This design was run with modified .lib files in place of the original ASAP7 PDK's. Gate delays, capacitances and power were changed (see the excerpt below), so these are not the results of the original ASAP7. The PDK's .lef, .gds and wire RC files are unchanged.

$ cat src/rtl/ads1256_sample_assembler.sv
// ads1256_sample_assembler: packs three RDATA bytes into sign-extended samples queued in an FWFT FIFO.
// Optional ADS1256_SAMPLE_TIMESTAMP_EN adds a per-sample 32-bit cycle timestamp (sample_timestamp_o).
`default_nettype none

module ads1256_sample_assembler #(
  parameter int DEPTH = 8
) (
  input  logic                     clock_i,
  input  logic                     reset_i,
  input  logic                     frame_start_i,
  input  logic [3:0]               channel_i,
  input  logic                     byte_valid_i,
  input  logic [7:0]               byte_i,
  output logic                     sample_valid_o,
  input  logic                     sample_ready_i,
  output logic [31:0]              sample_data_o,
  output logic [3:0]               sample_channel_o,
  output logic [$clog2(DEPTH):0]   fifo_count_o,
  output logic                     overflow_o,
`ifdef ADS1256_SAMPLE_TIMESTAMP_EN
  output logic [31:0]              sample_timestamp_o,
`endif
  input  logic                     clear_overflow_i
);

  localparam int AW = $clog2(DEPTH);
  localparam int CW = AW + 1;
  localparam logic [CW-1:0] FULL_COUNT = CW'(DEPTH);
`ifdef ADS1256_SAMPLE_TIMESTAMP_EN
  localparam int ENTRY_W = 68;
`else
  localparam int ENTRY_W = 36;
`endif

  typedef enum logic [1:0] {IDLE, MSB, MID, LSB} state_t;

  state_t            state;
  state_t            next_state;
  logic [3:0]        frame_channel;
  logic [7:0]        byte_hi;
  logic [7:0]        byte_mid;
  logic [23:0]       code;
  logic [31:0]       word;
  logic              push;
  logic              pop;
  logic              full;
  logic              write_en;
  logic [AW-1:0]     wr_ptr;
  logic [AW-1:0]     rd_ptr;
  logic [CW-1:0]     count;
  logic [ENTRY_W-1:0] push_entry;
  logic [ENTRY_W-1:0] head;
  logic [ENTRY_W-1:0] mem [DEPTH];

  always_ff @(posedge clock_i or negedge reset_i) begin
    if (!reset_i) state <= IDLE;
    else          state <= next_state;
  end

  // A frame start always restarts the byte sequence, even mid-frame.
  always_comb begin
    next_state = state;
    if (frame_start_i) begin
      next_state = MSB;
    end else if (byte_valid_i) begin
      case (state)
        MSB:     next_state = MID;
        MID:     next_state = LSB;
        LSB:     next_state = IDLE;
        default: next_state = IDLE;
      endcase
    end
  end

  always_ff @(posedge clock_i or negedge reset_i) begin
    if (!reset_i) begin
      frame_channel <= '0;
      byte_hi       <= '0;
      byte_mid      <= '0;
    end else if (frame_start_i) begin
      frame_channel <= channel_i;
    end else if (byte_valid_i) begin
      if (state == MSB) byte_hi  <= byte_i;
      if (state == MID) byte_mid <= byte_i;
    end
  end

  assign code     = {byte_hi, byte_mid, byte_i};
  assign word     = {{8{code[23]}}, code};
  assign push     = (state == LSB) && byte_valid_i && !frame_start_i;
  assign pop      = sample_valid_o && sample_ready_i;
  assign full     = (count == FULL_COUNT);
  assign write_en = push && (!full || pop);

`ifdef ADS1256_SAMPLE_TIMESTAMP_EN
  logic [31:0] cycle_count;
  logic [31:0] frame_stamp;

  always_ff @(posedge clock_i or negedge reset_i) begin
    if (!reset_i) begin
      cycle_count <= '0;
      frame_stamp <= '0;
    end else begin
      cycle_count <= cycle_count + 32'd1;
      if (frame_start_i) frame_stamp <= cycle_count;
    end
  end

  assign push_entry         = {frame_stamp, frame_channel, word};
  assign sample_timestamp_o = sample_valid_o ? head[67:36] : '0;
`else
  assign push_entry = {frame_channel, word};
`endif

  // Storage carries no reset; outputs are gated by the occupancy count instead.
  always_ff @(posedge clock_i) begin
    if (write_en) mem[wr_ptr] <= push_entry;
  end

  always_ff @(posedge clock_i or negedge reset_i) begin
    if (!reset_i) begin
      wr_ptr     <= '0;
      rd_ptr     <= '0;
      count      <= '0;
      overflow_o <= 1'b0;
    end else begin
      if (write_en) wr_ptr <= wr_ptr + AW'(1);
      if (pop)      rd_ptr <= rd_ptr + AW'(1);
      case ({write_en, pop})
        2'b10:   count <= count + CW'(1);
        2'b01:   count <= count - CW'(1);
        default: count <= count;
      endcase
      if (push && full && !pop) overflow_o <= 1'b1;
      else if (clear_overflow_i) overflow_o <= 1'b0;
    end
  end

  assign head             = mem[rd_ptr];
  assign sample_valid_o   = (count != '0);
  assign sample_data_o    = sample_valid_o ? head[31:0]  : '0;
  assign sample_channel_o = sample_valid_o ? head[35:32] : '0;
  assign fifo_count_o     = count;

endmodule

`default_nettype wire

$ cat config.mk
export PLATFORM = asap7
export DESIGN_NAME = ads1256_sample_assembler
export DESIGN_NICKNAME = d
export VERILOG_FILES = /design/src/rtl/ads1256_sample_assembler.sv
export SDC_FILE = /design/constraint.sdc
export NUM_CORES = 1
export LEC_CHECK = 0
export ABC_CLOCK_PERIOD_IN_PS = 810
export BUFFER_PORTS_ARGS = -buffer_cell BUFx2_ASAP7_75t_R
export CAP_MARGIN = 10
export CORE_MARGIN = 1.2
export CORE_UTILIZATION = 50
export CORNER = TC
export CTS_CLUSTER_DIAMETER = 50
export DETAILED_ROUTE_END_ITERATION = 7
export GPL_TIMING_DRIVEN = 0
export PLACE_DENSITY_LB_ADDON = 0.15
export SYNTH_ARGS = -nofsm -noshare
export SYNTH_HDL_FRONTEND = slang
export SYNTH_SLANG_ARGS = --single-unit
export TC_NLDM_LIB_FILES = /design/modified/asap7sc7p5t_AO_RVT_TT_nldm_211120.lib /design/modified/asap7sc7p5t_INVBUF_RVT_TT_nldm_220122.lib /design/modified/asap7sc7p5t_OA_RVT_TT_nldm_211120.lib /design/modified/asap7sc7p5t_SIMPLE_RVT_TT_nldm_211120.lib /design/modified/asap7sc7p5t_SEQ_RVT_TT_nldm_220123.lib
$ cat constraint.sdc
# times in ps, capacitances in fF
create_clock -name clock_i -period 810 [get_ports clock_i]
set_input_delay 40.5 -clock clock_i [delete_from_list [all_inputs] [get_ports clock_i]]
set_output_delay 40.5 -clock clock_i [all_outputs]
set_load 2 [all_outputs]
$ cat asap7_excerpts/config.mk
# Excerpt of asap7/config.mk
# The design's config.mk overrides what is set with ?=.
export DONT_USE_CELLS          = *x1p*_ASAP7* *xp*_ASAP7*
export DONT_USE_CELLS          += SDF* ICG*
export PLACE_DENSITY ?= 0.60
export MIN_ROUTING_LAYER       ?= M2
export MIN_CLK_ROUTING_LAYER   ?= M4
export MAX_ROUTING_LAYER       ?= M7
$ cat asap7_excerpts/tech.lef
# Excerpt of asap7/lef/asap7_tech_1x_201209.lef
LAYER M1
  TYPE ROUTING ;
  DIRECTION VERTICAL ;
  PITCH 0.036 ;
  WIDTH 0.018 ;
END M1
LAYER M2
  TYPE ROUTING ;
  DIRECTION HORIZONTAL ;
  WIDTH 0.018 ;
  PITCH 0.045 0.036 ;
END M2
LAYER M3
  TYPE ROUTING ;
  DIRECTION VERTICAL ;
  PITCH 0.036 ;
  WIDTH 0.018 ;
END M3
LAYER M4
  TYPE ROUTING ;
  DIRECTION HORIZONTAL ;
  PITCH 0.048 ;
  WIDTH 0.024 ;
END M4
LAYER M5
  TYPE ROUTING ;
  DIRECTION VERTICAL ;
  PITCH 0.048 ;
  WIDTH 0.024 ;
END M5
LAYER M6
  TYPE ROUTING ;
  DIRECTION HORIZONTAL ;
  PITCH 0.064 ;
  WIDTH 0.032 ;
END M6
LAYER M7
  TYPE ROUTING ;
  DIRECTION VERTICAL ;
  PITCH 0.064 ;
  WIDTH 0.032 ;
  TYPE ROUTING ;
  DIRECTION VERTICAL ;
END M7
# Excerpt of asap7/lef/asap7sc7p5t_28_R_1x_220121a.lef
SITE asap7sc7p5t
  CLASS CORE ;
  SIZE 0.054 BY 0.270 ;
END asap7sc7p5t
$ cat asap7_excerpts/setRC.tcl
# Excerpt of asap7/setRC.tcl
# kohm/um and fF/um, for estimates until the routed wires are extracted.
set_layer_rc -layer M2 -resistance 4.62311E-02 -capacitance 1.84542E-01
set_layer_rc -layer M3 -resistance 3.63251E-02 -capacitance 1.53955E-01
set_layer_rc -layer M4 -resistance 2.03083E-02 -capacitance 1.89434E-01
set_layer_rc -layer M5 -resistance 1.93005E-02 -capacitance 1.71593E-01
set_layer_rc -layer M6 -resistance 1.18619E-02 -capacitance 1.76146E-01
set_layer_rc -layer M7 -resistance 1.25311E-02 -capacitance 1.47030E-01
set_wire_rc -signal -resistance 3.23151E-02 -capacitance 1.73323E-01
set_wire_rc -clock -resistance 5.13971E-02 -capacitance 1.44549E-01
$ cat asap7_excerpts/modified/cells.lib
/* modified .lib (not the original values) */
/* An excerpt, not the whole library; the values are the modified ones that the flow read. Cells:
   for some kinds of gate, the type with the most instances after synthesis (run 1). Some cells of
   the worst setup path after layout (run 1) are included. Some of that path's arcs have their delay
   table, with only the index points near the path's slews and loads. Further tables are examples,
   with their first few index points only. All files have the units and conditions of the first.
   Other cells, attributes and tables are omitted. */
/* /design/modified/asap7sc7p5t_AO_RVT_TT_nldm_211120.lib (modified) */
library (asap7sc7p5t_AO_RVT_TT_nldm_211120) {
  delay_model : table_lookup;
  capacitive_load_unit (1,ff);
  leakage_power_unit : "1pW";
  time_unit : "1ps";
  voltage_unit : "1V";
  input_threshold_pct_fall : 50;
  input_threshold_pct_rise : 50;
  nom_voltage : 0.7;
  output_threshold_pct_fall : 50;
  output_threshold_pct_rise : 50;
  slew_lower_threshold_pct_fall : 10;
  slew_lower_threshold_pct_rise : 10;
  slew_upper_threshold_pct_fall : 90;
  slew_upper_threshold_pct_rise : 90;
  lu_table_template (delay_template_7x7_x1) {
    variable_1 : input_net_transition;
    variable_2 : total_output_net_capacitance;
  }
  power_lut_template (power_template_7x7_x1) {
    variable_1 : input_transition_time;
    variable_2 : total_output_net_capacitance;
  }
  cell (AOI21x1_ASAP7_75t_R) {
    area : 0.11664;
    leakage_power () {
      value : 79.9842;
    }
    pin (Y) {
      direction : output;
      function : "(!A1 * !B) + (!A2 * !B)";
      max_capacitance : 23.04;
      timing () {
        related_pin : "A1";
        timing_sense : negative_unate;
        timing_type : combinational;
        cell_rise (delay_template_7x7_x1) {
          index_1 ("5, 10");
          index_2 ("0.36, 0.72, 1.44");
          values ( \
            "14.6387, 17.3763, 22.6366", \
            "16.8732, 19.5848, 24.8766" \
          );
        }
      }
      internal_power () {
        related_pin : "B";
        when : "(!A1 * !A2)";
        rise_power (power_template_7x7_x1) {
          index_1 ("5, 10");
          index_2 ("0.36, 0.72, 1.44");
          values ( \
            "0.294242, 0.298821, 0.304407", \
            "0.287578, 0.293272, 0.298424" \
          );
        }
      }
    }
    pin (A1) {
      direction : input;
      capacitance : 1.07914;
      rise_capacitance : 1.06587;
      fall_capacitance : 1.07914;
    }
    pin (A2) {
      direction : input;
      capacitance : 0.93439;
      rise_capacitance : 0.93439;
      fall_capacitance : 0.933591;
    }
    pin (B) {
      direction : input;
      capacitance : 1.10034;
      rise_capacitance : 1.10034;
      fall_capacitance : 1.09843;
    }
  }
}
/* /design/modified/asap7sc7p5t_INVBUF_RVT_TT_nldm_220122.lib (modified) */
library (asap7sc7p5t_INVBUF_RVT_TT_nldm_211120) {
  lu_table_template (delay_template_7x7_x1) {
    variable_1 : input_net_transition;
    variable_2 : total_output_net_capacitance;
  }
  cell (BUFx2_ASAP7_75t_R) {
    area : 0.0729;
    leakage_power () {
      value : 126.876;
    }
    pin (Y) {
      direction : output;
      function : "A";
      max_capacitance : 92.16;
      timing () {
        related_pin : "A";
        timing_sense : positive_unate;
        timing_type : combinational;
        cell_fall (delay_template_7x7_x1) {
          index_1 ("10, 20, 40, 80");
          index_2 ("1.44, 2.88, 5.76, 11.52");
          values ( \
            "34.2623, 39.482, 48.4298, 64.8836", \
            "40.5183, 45.5925, 54.4264, 71.0535", \
            "51.4612, 56.8167, 65.7997, 82.3198", \
            "66.556, 72.326, 81.7714, 98.4698" \
          );
        }
      }
    }
    pin (A) {
      direction : input;
      capacitance : 0.438109;
      rise_capacitance : 0.438109;
      fall_capacitance : 0.438069;
    }
  }
  cell (BUFx4f_ASAP7_75t_R) {
    area : 0.11664;
    pin (Y) {
      direction : output;
      function : "A";
      max_capacitance : 184.32;
      timing () {
        related_pin : "A";
        timing_sense : positive_unate;
        timing_type : combinational;
        cell_fall (delay_template_7x7_x1) {
          index_1 ("10, 20");
          index_2 ("11.52, 23.04");
          values ( \
            "46.7835, 63.2589", \
            "52.9524, 69.3479" \
          );
        }
      }
    }
    pin (A) {
      direction : input;
      capacitance : 0.823436;
      rise_capacitance : 0.823436;
      fall_capacitance : 0.823075;
    }
  }
  cell (BUFx6f_ASAP7_75t_R) {
    area : 0.1458;
    pin (Y) {
      direction : output;
      function : "A";
      max_capacitance : 184.32;
      timing () {
        related_pin : "A";
        timing_sense : positive_unate;
        timing_type : combinational;
        cell_fall (delay_template_7x7_x1) {
          index_1 ("40, 80, 160");
          index_2 ("2.88, 5.76, 11.52");
          values ( \
            "46.3653, 50.3239, 56.9517", \
            "60.4834, 64.7926, 71.697", \
            "79.5921, 84.4155, 91.9647" \
          );
        }
      }
    }
    pin (A) {
      direction : input;
      capacitance : 0.986353;
      rise_capacitance : 0.985386;
      fall_capacitance : 0.986353;
    }
  }
  cell (INVx1_ASAP7_75t_R) {
    area : 0.04374;
    leakage_power () {
      value : 30.1837;
    }
    pin (Y) {
      direction : output;
      function : "!A";
      max_capacitance : 46.08;
      timing () {
        related_pin : "A";
        timing_sense : negative_unate;
        timing_type : combinational;
        cell_rise (delay_template_7x7_x1) {
          index_1 ("5, 10, 20");
          index_2 ("0.72, 1.44, 2.88");
          values ( \
            "12.9164, 18.4031, 29.1262", \
            "16.2678, 21.7217, 32.3751", \
            "21.6793, 28.5523, 39.5778" \
          );
        }
      }
    }
    pin (A) {
      direction : input;
      capacitance : 0.526939;
      rise_capacitance : 0.526939;
      fall_capacitance : 0.5267;
    }
  }
}
/* /design/modified/asap7sc7p5t_OA_RVT_TT_nldm_211120.lib (modified) */
library (asap7sc7p5t_OA_RVT_TT_nldm_211120) {
  lu_table_template (delay_template_7x7_x1) {
    variable_1 : input_net_transition;
    variable_2 : total_output_net_capacitance;
  }
  cell (OA211x2_ASAP7_75t_R) {
    area : 0.11664;
    leakage_power () {
      value : 115.666;
    }
    pin (Y) {
      direction : output;
      function : "(A1 * B * C) + (A2 * B * C)";
      max_capacitance : 92.16;
      timing () {
        related_pin : "A1";
        timing_sense : positive_unate;
        timing_type : combinational;
        cell_fall (delay_template_7x7_x1) {
          index_1 ("40, 80");
          index_2 ("1.44, 2.88, 5.76");
          values ( \
            "67.1572, 73.6726, 84.2381", \
            "80.8222, 87.7092, 98.6105" \
          );
        }
      }
    }
    pin (A1) {
      direction : input;
      capacitance : 0.551544;
      rise_capacitance : 0.545929;
      fall_capacitance : 0.551544;
    }
    pin (A2) {
      direction : input;
      capacitance : 0.584106;
      rise_capacitance : 0.583816;
      fall_capacitance : 0.584106;
    }
    pin (B) {
      direction : input;
      capacitance : 0.445008;
      rise_capacitance : 0.445008;
      fall_capacitance : 0.43793;
    }
    pin (C) {
      direction : input;
      capacitance : 0.457033;
      rise_capacitance : 0.457033;
      fall_capacitance : 0.447317;
    }
  }
}
/* /design/modified/asap7sc7p5t_SIMPLE_RVT_TT_nldm_211120.lib (modified) */
library (asap7sc7p5t_SIMPLE_RVT_TT_nldm_211120) {
  lu_table_template (delay_template_7x7_x1) {
    variable_1 : input_net_transition;
    variable_2 : total_output_net_capacitance;
  }
  power_lut_template (power_template_7x7_x1) {
    variable_1 : input_transition_time;
    variable_2 : total_output_net_capacitance;
  }
  cell (AND3x1_ASAP7_75t_R) {
    area : 0.08748;
    pin (Y) {
      direction : output;
      function : "(A * B * C)";
      max_capacitance : 46.08;
      timing () {
        related_pin : "B";
        timing_sense : positive_unate;
        timing_type : combinational;
        cell_fall (delay_template_7x7_x1) {
          index_1 ("10, 20, 40");
          index_2 ("0.72, 1.44, 2.88");
          values ( \
            "26.3398, 30.6452, 38.5147", \
            "31.8109, 36.126, 44.0069", \
            "40.0354, 44.5091, 52.5679" \
          );
        }
      }
    }
    pin (A) {
      direction : input;
      capacitance : 0.460009;
      rise_capacitance : 0.4595;
      fall_capacitance : 0.460009;
    }
    pin (B) {
      direction : input;
      capacitance : 0.431352;
      rise_capacitance : 0.431352;
      fall_capacitance : 0.422059;
    }
    pin (C) {
      direction : input;
      capacitance : 0.430786;
      rise_capacitance : 0.430786;
      fall_capacitance : 0.420636;
    }
  }
  cell (AND4x1_ASAP7_75t_R) {
    area : 0.10206;
    leakage_power () {
      value : 79.2299;
    }
    pin (Y) {
      direction : output;
      function : "(A * B * C * D)";
      max_capacitance : 46.08;
      internal_power () {
        related_pin : "D";
        rise_power (power_template_7x7_x1) {
          index_1 ("5, 10, 20");
          index_2 ("0.72, 1.44, 2.88");
          values ( \
            "0.0812903, 0.0841684, 0.0879291", \
            "0.078722, 0.0815198, 0.0852176", \
            "0.075291, 0.0779638, 0.081547" \
          );
        }
      }
    }
    pin (A) {
      direction : input;
      capacitance : 0.463804;
      rise_capacitance : 0.462901;
      fall_capacitance : 0.463804;
    }
    pin (B) {
      direction : input;
      capacitance : 0.430966;
      rise_capacitance : 0.430966;
      fall_capacitance : 0.422112;
    }
    pin (C) {
      direction : input;
      capacitance : 0.428457;
      rise_capacitance : 0.428457;
      fall_capacitance : 0.41815;
    }
    pin (D) {
      direction : input;
      capacitance : 0.442868;
      rise_capacitance : 0.442868;
      fall_capacitance : 0.432746;
    }
  }
  cell (FAx1_ASAP7_75t_R) {
    area : 0.20412;
    leakage_power () {
      value : 258.871;
    }
    pin (CON) {
      direction : output;
      function : "(!A * !B) + (!A * !CI) + (!B * !CI)";
      max_capacitance : 46.08;
      timing () {
        related_pin : "A";
        timing_sense : negative_unate;
        timing_type : combinational;
        cell_rise (delay_template_7x7_x1) {
          index_1 ("5, 10");
          index_2 ("0.72, 1.44, 2.88");
          values ( \
            "22.1494, 28.6468, 41.5707", \
            "23.9944, 30.5538, 43.4618" \
          );
        }
      }
    }
    pin (SN) {
      direction : output;
      function : "(A * B * !CI) + (A * !B * CI) + (!A * B * CI) + (!A * !B * !CI)";
      max_capacitance : 46.08;
    }
    pin (A) {
      direction : input;
      capacitance : 2.0462;
      rise_capacitance : 2.04208;
      fall_capacitance : 2.0462;
    }
    pin (B) {
      direction : input;
      capacitance : 2.23632;
      rise_capacitance : 2.23536;
      fall_capacitance : 2.23632;
    }
    pin (CI) {
      direction : input;
      capacitance : 1.6738;
      rise_capacitance : 1.67138;
      fall_capacitance : 1.6738;
    }
  }
  cell (NAND2x1_ASAP7_75t_R) {
    area : 0.08748;
    leakage_power () {
      value : 64.7772;
    }
    pin (Y) {
      direction : output;
      function : "(!A) + (!B)";
      max_capacitance : 46.08;
      timing () {
        related_pin : "A";
        timing_sense : negative_unate;
        timing_type : combinational;
        cell_rise (delay_template_7x7_x1) {
          index_1 ("5, 10, 20");
          index_2 ("0.72, 1.44, 2.88");
          values ( \
            "10.5846, 13.6081, 19.5053", \
            "12.3343, 15.4571, 21.3345", \
            "16.0657, 19.1296, 25.0799" \
          );
        }
      }
    }
    pin (A) {
      direction : input;
      capacitance : 0.960478;
      rise_capacitance : 0.960478;
      fall_capacitance : 0.925352;
    }
    pin (B) {
      direction : input;
      capacitance : 0.960621;
      rise_capacitance : 0.959178;
      fall_capacitance : 0.960621;
    }
  }
  cell (NOR2x1_ASAP7_75t_R) {
    area : 0.08748;
    leakage_power () {
      value : 45.9552;
    }
    pin (Y) {
      direction : output;
      function : "(!A * !B)";
      max_capacitance : 46.08;
      timing () {
        related_pin : "A";
        timing_sense : negative_unate;
        timing_type : combinational;
        cell_rise (delay_template_7x7_x1) {
          index_1 ("5, 10");
          index_2 ("0.72, 1.44, 2.88");
          values ( \
            "9.78094, 12.7377, 18.5626", \
            "11.3655, 14.3456, 20.2008" \
          );
        }
      }
    }
    pin (A) {
      direction : input;
      capacitance : 0.89121;
      rise_capacitance : 0.857731;
      fall_capacitance : 0.89121;
    }
    pin (B) {
      direction : input;
      capacitance : 0.90529;
      rise_capacitance : 0.90529;
      fall_capacitance : 0.903092;
    }
  }
  cell (OR3x1_ASAP7_75t_R) {
    area : 0.08748;
    leakage_power () {
      value : 55.3204;
    }
    pin (Y) {
      direction : output;
      function : "(A) + (B) + (C)";
      max_capacitance : 46.08;
      timing () {
        related_pin : "B";
        timing_sense : positive_unate;
        timing_type : combinational;
        cell_fall (delay_template_7x7_x1) {
          index_1 ("20, 40, 80");
          index_2 ("0.72, 1.44, 2.88");
          values ( \
            "58.5259, 65.3055, 76.5216", \
            "66.9937, 73.8559, 85.164", \
            "79.7412, 86.9536, 98.6591" \
          );
        }
      }
    }
    pin (A) {
      direction : input;
      capacitance : 0.67432;
      rise_capacitance : 0.67432;
      fall_capacitance : 0.67193;
    }
    pin (B) {
      direction : input;
      capacitance : 0.630491;
      rise_capacitance : 0.617587;
      fall_capacitance : 0.630491;
    }
    pin (C) {
      direction : input;
      capacitance : 0.630817;
      rise_capacitance : 0.616709;
      fall_capacitance : 0.630817;
    }
  }
  cell (TIEHIx1_ASAP7_75t_R) {
    area : 0.04374;
    leakage_power () {
      value : 0.84176;
    }
    pin (H) {
      direction : output;
      function : "1";
    }
  }
  cell (XNOR2x2_ASAP7_75t_R) {
    area : 0.16038;
    leakage_power () {
      value : 276.748;
    }
    pin (Y) {
      direction : output;
      function : "(A * B) + (!A * !B)";
      max_capacitance : 92.16;
      timing () {
        related_pin : "A";
        timing_sense : positive_unate;
        timing_type : combinational;
        when : "B";
        cell_rise (delay_template_7x7_x1) {
          index_1 ("5, 10, 20");
          index_2 ("1.44, 2.88");
          values ( \
            "38.6553, 45.1789", \
            "40.6934, 47.2162", \
            "44.6619, 51.163" \
          );
        }
      }
    }
    pin (A) {
      direction : input;
      capacitance : 1.08937;
      rise_capacitance : 1.0846;
      fall_capacitance : 1.08937;
    }
    pin (B) {
      direction : input;
      capacitance : 1.05319;
      rise_capacitance : 1.05319;
      fall_capacitance : 0.936062;
    }
  }
}
/* /design/modified/asap7sc7p5t_SEQ_RVT_TT_nldm_220123.lib (modified) */
library (asap7sc7p5t_SEQ_RVT_TT_nldm_220123) {
  lu_table_template (delay_template_7x7) {
    variable_1 : input_net_transition;
    variable_2 : total_output_net_capacitance;
  }
  power_lut_template (passive_power_template_7x1) {
    variable_1 : input_transition_time;
  }
  cell (DFFASRHQNx1_ASAP7_75t_R) {
    area : 0.37908;
    pin (QN) {
      direction : output;
      function : "IQN";
      max_capacitance : 46.08;
      timing () {
        related_pin : "CLK";
        timing_sense : non_unate;
        timing_type : rising_edge;
        cell_fall (delay_template_7x7) {
          index_1 ("20, 40, 80");
          index_2 ("1.44, 2.88, 5.76");
          values ( \
            "119.48, 136.659, 162.044", \
            "130.187, 147.371, 172.764", \
            "145.719, 162.908, 188.308" \
          );
        }
      }
    }
    pin (CLK) {
      direction : input;
      capacitance : 0.425867;
      rise_capacitance : 0.425867;
      fall_capacitance : 0.424208;
    }
    pin (D) {
      direction : input;
      capacitance : 0.516745;
      rise_capacitance : 0.516745;
      fall_capacitance : 0.514055;
    }
    pin (RESETN) {
      direction : input;
      capacitance : 0.680607;
      rise_capacitance : 0.680607;
      fall_capacitance : 0.678338;
    }
    pin (SETN) {
      direction : input;
      capacitance : 0.993094;
      rise_capacitance : 0.991061;
      fall_capacitance : 0.993094;
    }
    ff (IQN,IQNN) {
      clear : "!SETN";
      clocked_on : "CLK";
      next_state : "!D";
      preset : "!RESETN";
    }
  }
  cell (DFFHQNx1_ASAP7_75t_R) {
    area : 0.2916;
    leakage_power () {
      value : 245.819;
    }
    pin (QN) {
      direction : output;
      function : "IQN";
      max_capacitance : 46.08;
    }
    pin (CLK) {
      direction : input;
      capacitance : 0.436757;
      rise_capacitance : 0.43651;
      fall_capacitance : 0.436757;
      internal_power () {
        when : "(!D * !QN)";
        fall_power (passive_power_template_7x1) {
          index_1 ("5, 10, 20");
          values ( \
            "0.889447, 0.884128, 0.874984" \
          );
        }
      }
    }
    pin (D) {
      direction : input;
      capacitance : 0.514116;
      rise_capacitance : 0.514116;
      fall_capacitance : 0.51125;
    }
    ff (IQN,IQNN) {
      clocked_on : "CLK";
      next_state : "!D";
    }
  }
}
Results with the modified .lib:
The excerpt's cells in the synthesized netlist (run 1)
instances and area
  library cell                   number  area of all instances (um2)
  DFFHQNx1                       224     65.318
  AND4x1                         199     20.310
  BUFx2                          167     12.174
  AOI21x1                        160     18.662
  INVx1                          159     6.955
  NAND2x1                        128     11.197
  OA211x2                        112     13.064
  OR3x1                          62      5.424
  AND3x1                         41      3.587
  DFFASRHQNx1                    33      12.510
  BUFx6f                         16      2.333
  NOR2x1                         6       0.525
  XNOR2x2                        5       0.802
  FAx1                           1       0.204
  BUFx4f                         1       0.117
  TIEHIx1                        1       0.044
  types not in the excerpt (19)  164     16.971
  all cells                      1479    190.196

Cell delays on the worst setup path of the routed design (run 1)
With extracted wires. A load is pins plus wire; the timer also models wire resistance, so a delay can differ from the table's value at that load.

start of the path
  path kind = reg2out
  clock arrival at the launching flip-flop = 174.9 ps

arcs
  library cell  arc        edge in and out  wire delay to the input (ps)  input transition (ps)  fanout  output load (fF)  arc delay (ps)  output arrival (ps)
  DFFASRHQNx1   CLK -> QN  rise -> fall     0.0                           26.3                   2       2.30              133.0           307.8
  BUFx6f        A -> Y     fall -> fall     0.4                           65.5                   4       3.38              56.0            364.2
  BUFx4f        A -> Y     fall -> fall     0.3                           18.3                   19      19.57             59.6            424.1
  BUFx2         A -> Y     fall -> fall     2.5                           71.4                   10      7.79              83.0            509.6
  OA211x2       A1 -> Y    fall -> fall     1.9                           58.1                   1       1.03              71.4            582.9
  OR3x1         B -> Y     fall -> fall     0.1                           23.5                   1       1.74              69.0            652.1
  AND3x1        B -> Y     fall -> fall     0.4                           38.3                   1       0.95              40.7            693.3
  BUFx2         A -> Y     fall -> fall     0.1                           17.5                   1       2.16              41.4            734.8

at the end point
  data arrival time = 735.0 ps
  data required time = 769.5 ps
  setup slack = 34.5 ps

Results with the modified .lib:
==> results.json, run 1 <==
{
  "numCtsBuffers": 37,
  "worstPathCellList": "BUFx6f > BUFx4f > BUFx2 > OA211x2 > OR3x1 > AND3x1 > BUFx2",
  "cts_tree": "built",
  "critPathKind": "flop to primary output",
  "totalNegativeSetupSlack_ps": 0,
  "setup_viol": 0,
  "area_growth_pct": 12.3,
  "worst_setup_hold_path_clk_slew_ps": 26,
  "place.gp.congestion": 0.580,
  "place_area_sq_um": 199,
  "layout.nets": 1688,
  "ys.flop_type": "DFFHQNx1",
  "vias_per_cell": 8.15,
  "core_sq_um": 373,
  "die_h_um": 21.9,
  "drv_cap": 0,
  "min_path_cells": 5,
  "worstPathArrival_ps": 735,
  "avgSynthCellArea_sq_um": 0.129,
  "syn_inst": 1479,
  "synth_area_leaders": "DFFHQNx1 34%, AND4x1 11%, AOI21x1 9.8%",
  "grt_use_total_pct": 12.5,
  "setup_slack_ps": 34.5,
  "synth.top_cell.area_share_pct": 34.3,
  "diodes": 0,
  "synth_area_leader_cell": "DFFHQNx1",
  "crit_buf_inv": 4,
  "routedWlPerCell_um": 2.76,
  "antenna_left": 0,
  "clock_sinks": 257,
  "grt_first_pass_wirelength_mm": 7.49,
  "p_per_area_mw_per_mm2": 9470,
  "layout-drive-gt1-share_pct": 31.2,
  "place_ws_ps": 107,
  "die_x_um": 21.9,
  "async_flop_share_pct": 12.8,
  "ff2ff_setup_slack_ps": 193,
  "multi_input_area_sq_um": 88.7,
  "p_leak_nw": 168,
  "peakVddDrop_mv": 2.43,
  "drcViolationCount": 0,
  "cp_common_cell": "BUFx2",
  "crit_path_top_delay_cell": "DFFASRHQNx1",
  "netlist_area_sq_um": 190,
  "n_fill_cell": 2059,
  "ys_ff_latch": 257,
  "max_freq_mhz": 1290,
  "rows": 71,
  "cts-root-buf": "BUFx4",
  "drtIter0Drc": 357,
  "hp-class": "input pin to flop",
  "status": "complete, no violations",
  "finalCriticalPeriod_ps": 776,
  "worstSetupEndpointType": "primary output",
  "synth_cell_type_count": 35,
  "critPathTopFamily": "buffers and inverters",
  "drt_wl_total_mm": 5.07,
  "regArea_sq_um": 77.8,
  "cp_max_fo": 19,
  "hold_viol": 0,
  "clk_latency_ps": 175,
  "rr_endpoint": "mem[4][1]",
  "overflow": 0,
  "period_share_pct": 95.7,
  "skew_ps": 10.5,
  "die_area_sq_um": 480,
  "ys_seq_area_share_pct": 40.9,
  "first_pass_iters": 4,
  "worstMarginPinSlew_ps": 249,
  "min-delay-start": "byte_i[3]",
  "reg2reg_depth": 7,
  "grt_max_degree": 34,
  "dp_hpwl_mm": 3.59,
  "port_buffers": 51,
  "synth_warnings": 1,
  "clockBufferDepth": 3,
  "reg2reg_from": "state[0]",
  "worstSetupStartpointType": "flop",
  "start_util_pct": 51.0,
  "crit_path_max_incr_delay_ps": 133,
  "slew_headroom_pct": 22.2,
  "io_pins": 60,
  "crit_required_ps": 770,
  "maxSlewViolCount": 0,
  "vias": 15000,
  "final_area_sq_um": 214,
  "grt_pass1_vias": 13200,
  "totalPowerFinal_w": 0.00202,
  "htree_levels": 2,
  "crit_path_start": "rd_ptr[0]",
  "whs_ps": 10.5,
  "min_to": "mem[3][3]"
}
[where the power goes]
part	switching [W]	internal, W
combinational	0.000395	0.000378
sequential	0.0000508	0.000808
clock	0.000133	0.000257
[cell type report]
| type | instances | share of cell area [%] |
|---|---|---|
| tie cells | 33 | 0.676 |
| clock inverters | 4 | 0.137 |
| inverters | 162 | 3.37 |
| multi-input cells | 862 | 41.5 |
| plain buffers | 196 | 7.80 |
| repair buffers | 120 | 4.15 |
| flip-flops and latches | 257 | 36.4 |
| clock buffers | 60 | 3.95 |
| well taps | 142 | 1.94 |
[kinds of logic (layout without fill, tap and decap cells)]
kind of cell,count (synthesis),count (layout),share of synthesized area (%)
simple gates,488,488,24.6
compound gates,368,368,21.5
buf+inv,359,542,12.4
flops,257,257,40.9
xor+xnor,5,5,0.422
fa+ha+maj,1,1,0.107
other cells,1,33,0.0230
[cell usage in the layout (no fill, tap or decap), types with 2 or more instances in the layout]
| cell | n |
|---|---|
| AND2x2 | 5 |
| AND3x1 | 40 |
| AND4x1 | 199 |
| AND5x1 | 29 |
| AO21x1 | 71 |
| AOI21x1 | 160 |
| BUFx12f | 4 |
| BUFx2 | 288 |
| BUFx3 | 17 |
| BUFx4 | 8 |
| BUFx4f | 5 |
| BUFx6f | 19 |
| BUFx8 | 34 |
| DFFASRHQNx1 | 33 |
| DFFHQNx1 | 224 |
| INVx1 | 158 |
| INVx2 | 2 |
| INVx3 | 4 |
| INVx4 | 2 |
| NAND2x1 | 128 |
| NOR2x1 | 6 |
| OA211x2 | 112 |
| OA21x2 | 18 |
| OAI21x1 | 2 |
| OR2x2 | 2 |
| OR3x1 | 62 |
| OR4x1 | 8 |
| OR5x1 | 6 |
| TIEHIx1 | 33 |
| XNOR2x2 | 5 |
[cell usage after synthesis (all sizes together), types with 18 or more instances]
cell type  number
AND3           41
AND4          199
AND5           29
AO21           71
AOI21         160
BUF           197
DFFASRHQN      33
DFFHQN        224
INV           162
NAND2         128
OA21           18
OA211         112
OR3            62
[registers in the layout (all words and copies together) (netlist names)]
name           flops
byte_hi            8
byte_mid           8
fifo_count_o       4
frame_channel      4
mem              224
overflow_o         1
rd_ptr             3
state              2
wr_ptr             3
[how the worst max path moves through the flow]
stage          depth (start not counted)           endpoint  slack [ps]
4_1_cts                                8  sample_data_o[28]           1
3_3_place_gp                           8  sample_data_o[25]         104
2_1_floorplan                          7  sample_data_o[24]         224
6_report                               7   sample_data_o[7]          34
3_5_place_dp                           8  sample_data_o[28]         107
5_1_grt                                8  sample_data_o[25]        -0.3
[repair_timing]
action                     CTS  global route
setup buffers                4             0
hold buffers                65             0
hold endpoints to repair   124             0
gates resized for setup     13             3
cloned                       0             0
setup endpoints to repair   31             8
[stage by stage]
stage          cells  util (%)
6_report        1836      57.3
5_1_grt         1836      57.3
4_1_cts         1837      57.3
3_5_place_dp    1704      53.5
3_3_place_gp    1704      53.5
2_1_floorplan   1511         -
[per-layer routing]
layer	share of wire [%]	up-vias	GRT usage [%]	wire, um
M1	-	5556	-	-
M4	11	110	2.66	564
M5	2.4	4	2.68	123
M3	49	1061	25.6	2460
M6	0.16	0	0	8
M7	0	-	0	0
M2	38	8237	30.0	1910
[worst register-to-register path, delay by kind of cell (launching register included)]
kind            cells  stage delay (ps)
flops               1              144
simple gates        2              129
buf+inv             4              284
compound gates      1               36
Power figures use the tool's default switching activity.
==> inputs of run 2 (changes only) <==
--- a/config.mk
+++ b/config.mk
@@ -8,7 +8,6 @@
 export ABC_CLOCK_PERIOD_IN_PS = 810
 export BUFFER_PORTS_ARGS = -buffer_cell BUFx2_ASAP7_75t_R
 export CAP_MARGIN = 10
-export CORE_MARGIN = 1.2
 export CORE_UTILIZATION = 50
 export CORNER = TC
 export CTS_CLUSTER_DIAMETER = 50
Results with the modified .lib:
==> run 2 against run 1 <==
- clock skew decreased by 0.50 ps
- non-clock buffer count is 2 higher
- power is 0.46% higher
- critical endpoint is now sample_data_o[25]
- largest power group unchanged
- highest routed layer unchanged
==> results.json, run 2 (synthesized netlist as in run 1, its figures left out) <==
{
  "status": "complete, no violations",
  "reg_top3": "mem (224), byte_hi (8), byte_mid (8)",
  "worstSetupStartpointType": "flop",
  "period_share_pct": 96.4,
  "io_pins": 60,
  "crit_path_top_delay_cell": "DFFASRHQNx1",
  "cts-root-buf": "BUFx4",
  "layout.nets": 1692,
  "wl_m3_mm": 2.53,
  "grt_pass1_vias": 13200,
  "layout_common_cells": "289 x BUFx2, 224 x DFFHQNx1, 199 x AND4x1",
  "antenna_left": 0,
  "area_growth_pct": 12.5,
  "dp_hpwl_mm": 3.58,
  "maxSlewViolCount": 0,
  "first_pass_iters": 4,
  "grt_max_degree": 34,
  "worst_setup_hold_path_clk_slew_ps": 23,
  "die_x_um": 21.5,
  "peakVddDrop_mv": 2.46,
  "largest_reg_flops": 224,
  "numCtsBuffers": 39,
  "grt_use_total_pct": 13.3,
  "vias_per_cell": 8.08,
  "n_fill_cell": 2116,
  "rows": 71,
  "worstPathCellList": "BUFx6f > INVx2 > BUFx6f > BUFx4f > OA211x2 > OR3x1 > AND3x2 > BUFx2 > BUFx2",
  "clk_latency_ps": 177,
  "cp_max_fo": 10,
  "final_area_sq_um": 214,
  "rsz0062_at_grt": "no",
  "drv_cap": 0,
  "vias": 14900,
  "start_util_pct": 51.0,
  "worstSetupEndpointType": "primary output",
  "die_area_sq_um": 462,
  "worstPathArrival_ps": 740,
  "htree_levels": 2,
  "clockBufferDepth": 3,
  "final_common_cell": "BUFx2",
  "wl_m2_mm": 1.94,
  "overflow": 0,
  "p_leak_nw": 168,
  "die_h_um": 21.5,
  "worstMarginPinSlew_ps": 250,
  "wl_m4_um": 537,
  "p_per_area_mw_per_mm2": 9500,
  "max_freq_mhz": 1280,
  "place.gp.congestion": 0.593,
  "critPathKind": "flop to primary output",
  "layout-drive-gt1-share_pct": 31.3,
  "clock_sinks": 257,
  "core_sq_um": 373,
  "drcViolationCount": 0,
  "finalCriticalPeriod_ps": 781,
  "regMostFlops": "mem",
  "crit_required_ps": 770,
  "diodes": 0,
  "drt_wl_total_mm": 5.13,
  "grt_first_pass_wirelength_mm": 7.57,
  "slew_headroom_pct": 21.9,
  "routedWlPerCell_um": 2.79,
  "place_area_sq_um": 199,
  "totalNegativeSetupSlack_ps": 0,
  "port_buffers": 51,
  "skew_ps": 10.0,
  "drtIter0Drc": 455,
  "setup_viol": 0,
  "hold_viol": 0,
  "crit_path_max_incr_delay_ps": 123,
  "cts_tree": "built",
  "hp-class": "input pin to flop"
}
-- run 2: cell count changes in the layout (fill, tap and decap cells not counted) --
cell | previous run | this run
INVx3 | 4 | 0
BUFx4f | 5 | 7
BUFx8 | 34 | 36
BUFx16f | 1 | 0
BUFx2 | 288 | 289
BUFx3 | 17 | 18
BUFx4 | 8 | 9
INVx5 | 0 | 1
-- run 2: where the power goes --
part | internal (W) | total (W) | switching [W]
registers | 0.000808 | 0.000859 | 0.0000510
logic | 0.000380 | 0.000779 | 0.000398
clock network | 0.000263 | 0.000393 | 0.000131
total | 0.00145 | 0.00203 | 0.000580
-- run 2: per-layer routing --
metal	part of all wire, %	global-route usage [%]
M2	38	31.5
M3	49	27.5
M4	10	3.09
M5	2.4	2.42
M6	0.058	0
M7	0	0
-- run 2: path summary, 6_finish.rpt --
check | startpoint | endpoint | slack [ps] | depth (start not counted)
max in group asynchronous | reset_i | byte_mid[6] | 716 | 6
min in group asynchronous | reset_i | state[0] | 23 | 6
hold / removal | byte_i[0] | mem[3][0] | 12 | 5
hold reg to reg | mem[1][11] | mem[1][11] | 106 | 1
setup / recovery | rd_ptr[1] | sample_data_o[25] | 29 | 9
setup reg to reg | state[0] | mem[4][1] | 191 | 7
-- run 2: per-stage QoR --
stage	total power [W]	std cells	setup WS [ps]	hold WS, ps	utilization [%]
final	0.00203	1839	29.1	12.3	57.4
after global routing	0.00208	1839	0.981	1.06	57.4
after CTS	0.00202	1835	3.96	0.587	57.3
after detailed placement	0.00163	1704	98.1	64.4	53.5
after global placement	0.00163	1704	103	63.6	53.5
after floorplan	0.00145	1511	224	0.503	-
-- run 2: area by class of cell --
type	count	area (sq um)	share of cell area [%]
sequential	257	77.8	36.4
tap	142	4.14	1.94
tie	33	1.44	0.675
clock inverter	1	0.102	0.0477
multi-input combinational	862	88.7	41.5
clock buffer	64	8.76	4.10
timing repair buffer	121	8.94	4.18
buffer	197	16.8	7.85
inverter	162	7.20	3.37
-- run 2: what timing repair did --
| item | in CTS | in global routing |
|---|---|---|
| endpoints found under the hold margin | 124 | 2 |
| endpoints found under the setup margin | 36 | 21 |
| hold buffers | 64 | 2 |
| setup buffers | 2 | 2 |
| gates resized for setup | 15 | 2 |
-- run 2: critical path, delay by kind of cell (launching register included) --
kind                   cells  cell delay, ps
AO/OA/AOI/OAI              1              74
flip-flops                 1             123
buffers and inverters      6             248
AND/OR/NAND/NOR            2             109
==> inputs of run 3 (changes only) <==
--- a/config.mk
+++ b/config.mk
@@ -5,6 +5,7 @@
 export SDC_FILE = /design/constraint.sdc
 export NUM_CORES = 1
 export LEC_CHECK = 0
+export ABC_AREA = 1
 export ABC_CLOCK_PERIOD_IN_PS = 810
 export BUFFER_PORTS_ARGS = -buffer_cell BUFx2_ASAP7_75t_R
 export CAP_MARGIN = 10
@@ -14,6 +15,7 @@
 export DETAILED_ROUTE_END_ITERATION = 7
 export GPL_TIMING_DRIVEN = 0
 export PLACE_DENSITY_LB_ADDON = 0.15
+export REMOVE_ABC_BUFFERS = 1
 export SYNTH_ARGS = -nofsm -noshare
 export SYNTH_HDL_FRONTEND = slang
 export SYNTH_SLANG_ARGS = --single-unit
Results with the modified .lib:
==> run 3 against run 2 <==
- largest cell class unchanged
- clock skew shrank 0.72 ps
- sequential share of layout area decreased by 2.9 points
- via count shrank 16%
- setup slack improved by 7.7 ps
- flip-flop and latch count did not move
- hold slack improved by 0.056 ps
- synthesized area up 8.1%
- fmax up 0.99%
- highest routed layer is now M5
- global-route usage is 3.8 points lower
- critical endpoint is now sample_data_o[30]
- register-to-register slack got worse by 100 ps
==> results.json, run 3 <==
{
  "status": "complete, no violations",
  "clock_sinks": 257,
  "io_pins": 60,
  "synth_area_leaders": "DFFHQNx1 32%, NOR2x1 19%, DFFASRHQNx1 6.1%",
  "ys.flop_type": "DFFHQNx1",
  "layout_common_cells": "439 x NOR2x1, 224 x DFFHQNx1, 200 x INVx1",
  "skew_ps": 9.30,
  "p_per_area_mw_per_mm2": 9810,
  "largest_reg_flops": 224,
  "routedWlPerCell_um": 1.93,
  "worstMarginPinSlew_ps": 292,
  "reg_top3": "mem (224), byte_hi (8), byte_mid (8)",
  "diodes": 0,
  "drv_cap": 0,
  "ff2ff_setup_slack_ps": 87,
  "place_ws_ps": 15.8,
  "ys_seq_area_share_pct": 37.9,
  "setup_slack_ps": 36.7,
  "period_share_pct": 95.5,
  "slew_headroom_pct": 8.72,
  "reg2reg_from": "fifo_count_o[3]",
  "max_freq_mhz": 1290,
  "critPathKind": "flop to primary output",
  "worstSetupEndpointType": "primary output",
  "rows": 74,
  "place.gp.congestion": 0.517,
  "vias_per_cell": 6.34,
  "cts-root-buf": "BUFx4",
  "netlist_area_sq_um": 206,
  "grt_use_total_pct": 9.52,
  "start_util_pct": 50.8,
  "synth.top_cell.area_share_pct": 31.8,
  "synth_cell_type_count": 31,
  "synth_area_leader_cell": "DFFHQNx1",
  "final_util_pct": 57.5,
  "port_buffers": 59,
  "totalNegativeSetupSlack_ps": 0,
  "crit_buf_inv": 6,
  "overflow": 0,
  "worstPathArrival_ps": 733,
  "rr_endpoint": "wr_ptr[2]",
  "crit_path_top_delay_cell": "DFFASRHQNx1",
  "synth_warnings": 1,
  "layout-drive-gt1-share_pct": 29.4,
  "cp_max_fo": 17,
  "synthTopCellsByCount": "442 x NOR2x1, 224 x DFFHQNx1, 202 x INVx1, 123 x AND2x2, 122 x NAND2x1",
  "drt_wl_total_mm": 3.83,
  "numCtsBuffers": 37,
  "hold_viol": 0,
  "die_h_um": 22.3,
  "grt_pass1_vias": 11900,
  "ys_ff_latch": 257,
  "dp_hpwl_mm": 2.55,
  "cts_tree": "built",
  "n_fill_cell": 2110,
  "worstPathCellList": "BUFx3 > BUFx6f > INVx11 > BUFx16f > BUFx3 > OA21x2 > OAI21x1 > NAND2x1 > NAND2x1 > NOR2x2 > BUFx3",
  "drtIter0Drc": 132,
  "drcViolationCount": 0,
  "clockBufferDepth": 3,
  "crit_path_start": "rd_ptr[0]",
  "first_pass_iters": 4,
  "setup_viol": 0,
  "cp_common_cell": "BUFx3",
  "syn_inst": 1638,
  "core_sq_um": 405,
  "p_leak_nw": 179,
  "place_inst": 1827,
  "instances_no_fill": 1980,
  "yosysMostFrequentCell": "NOR2x1",
  "htree_levels": 2,
  "clk_latency_ps": 170,
  "worst_setup_hold_path_clk_slew_ps": 24,
  "crit_required_ps": 770,
  "antenna_left": 0,
  "avgSynthCellArea_sq_um": 0.125,
  "reg2reg_depth": 11,
  "peakVddDrop_mv": 2.68,
  "area_growth_pct": 13.1,
  "final_common_cell": "NOR2x1",
  "maxSlewViolCount": 0,
  "hp-class": "input pin to flop",
  "worstSetupStartpointType": "flop",
  "rsz0062_at_grt": "yes",
  "async_flop_share_pct": 12.8,
  "critPathTopFamily": "buffers and inverters",
  "grt_first_pass_wirelength_mm": 6.13,
  "vias": 12600,
  "crit_path_max_incr_delay_ps": 118,
  "finalCriticalPeriod_ps": 773,
  "regMostFlops": "mem",
  "die_x_um": 22.3,
  "grt_max_degree": 34,
  "cp.depth": 11,
  "die_area_sq_um": 496,
  "critPathCapture": "sample_data_o[30]",
  "layout.nets": 1824
}
-- run 3: cell types whose count changed in the layout (fill, tap and decap cells not counted), sizes merged, moves of 29 or more --
cell and delta:
OAI21 +49, AND5 -29, AND4 -199, AOI21 -130, INV +47, AND3 -36, OA211 -112, OA21 +38
AND2 +142, BUF -113, OR3 -54, NOR2 +481, NOR3 +39
-- run 3: layout make-up --
type	count	area (sq um)	share of cell area, %
Tie cell	33	1.44	0.621
Sequential cell	257	77.8	33.5
Tap cell	148	4.32	1.86
Inverter	207	9.48	4.08
Multi-Input combinational cell	1063	107	45.8
Clock buffer	64	8.79	3.78
Timing Repair inverter	1	0.0875	0.0376
Timing Repair Buffer	205	23.9	10.3
Clock inverter	2	0.146	0.0627
-- run 3: metrics by stage --
stage | hold WS, ps | cell area, sq um | power (W)
4_1_cts | 3.57 | 231 | 0.00228
6_report | 12.4 | 233 | 0.00228
3_5_place_dp | 63.4 | 215 | 0.00186
3_3_place_gp | 62.9 | 204 | 0.00180
2_1_floorplan | 0.503 | 195 | 0.00162
5_1_grt | 0.417 | 233 | 0.00236
-- run 3: metal layers --
layer,vias up,wire (um),GRT usage [%]
M5,0,84,1.77
M2,6800,1650,23.2
M1,5247,-,-
M7,-,0,0
M4,82,246,1.71
M3,430,1850,19.4
M6,0,0,0
-- run 3: timing repair --
action,4_1_cts,5_1_grt
pin swaps,1,1
cloned,3,1
hold buffers,70,0
hold endpoints to repair,142,0
setup buffers,7,5
endpoints found under the setup margin,36,17
-- run 3: cell families after synthesis --
kind of cell / count (synthesis) / synth area share, %
adders and majority gates: 1 / 0.0993
other: 1 / 0.0213
DFF: 257 / 37.9
AOI/OAI and AO/OA: 243 / 13.1
buffers and inverters: 317 / 10.3
and+or+nand+nor: 814 / 38.2
xor gates and xnor gates: 5 / 0.390
-- run 3: worst min path at each step --
stage / start / end / depth (start not counted)
global route: byte_i[6] / mem[4][6] / 6
floorplan: reset_i / byte_hi[0] / 0
CTS: byte_i[6] / mem[4][6] / 6
finish: byte_i[1] / mem[4][1] / 6
detailed placement: clear_overflow_i / overflow_o / 2
global placement: clear_overflow_i / overflow_o / 2
-- run 3: power by group --
part | switching [W] | total, W | internal, W
clock network | 0.000128 | 0.000391 | 0.000262
logic | 0.000463 | 0.000981 | 0.000517
registers | 0.0000647 | 0.000910 | 0.000845
-- run 3: tightest hold or removal path, delay by kind of cell --
family | cells | cell delay [ps]
buffers and inverters | 4 | 140
AND/OR/NAND/NOR | 2 | 30
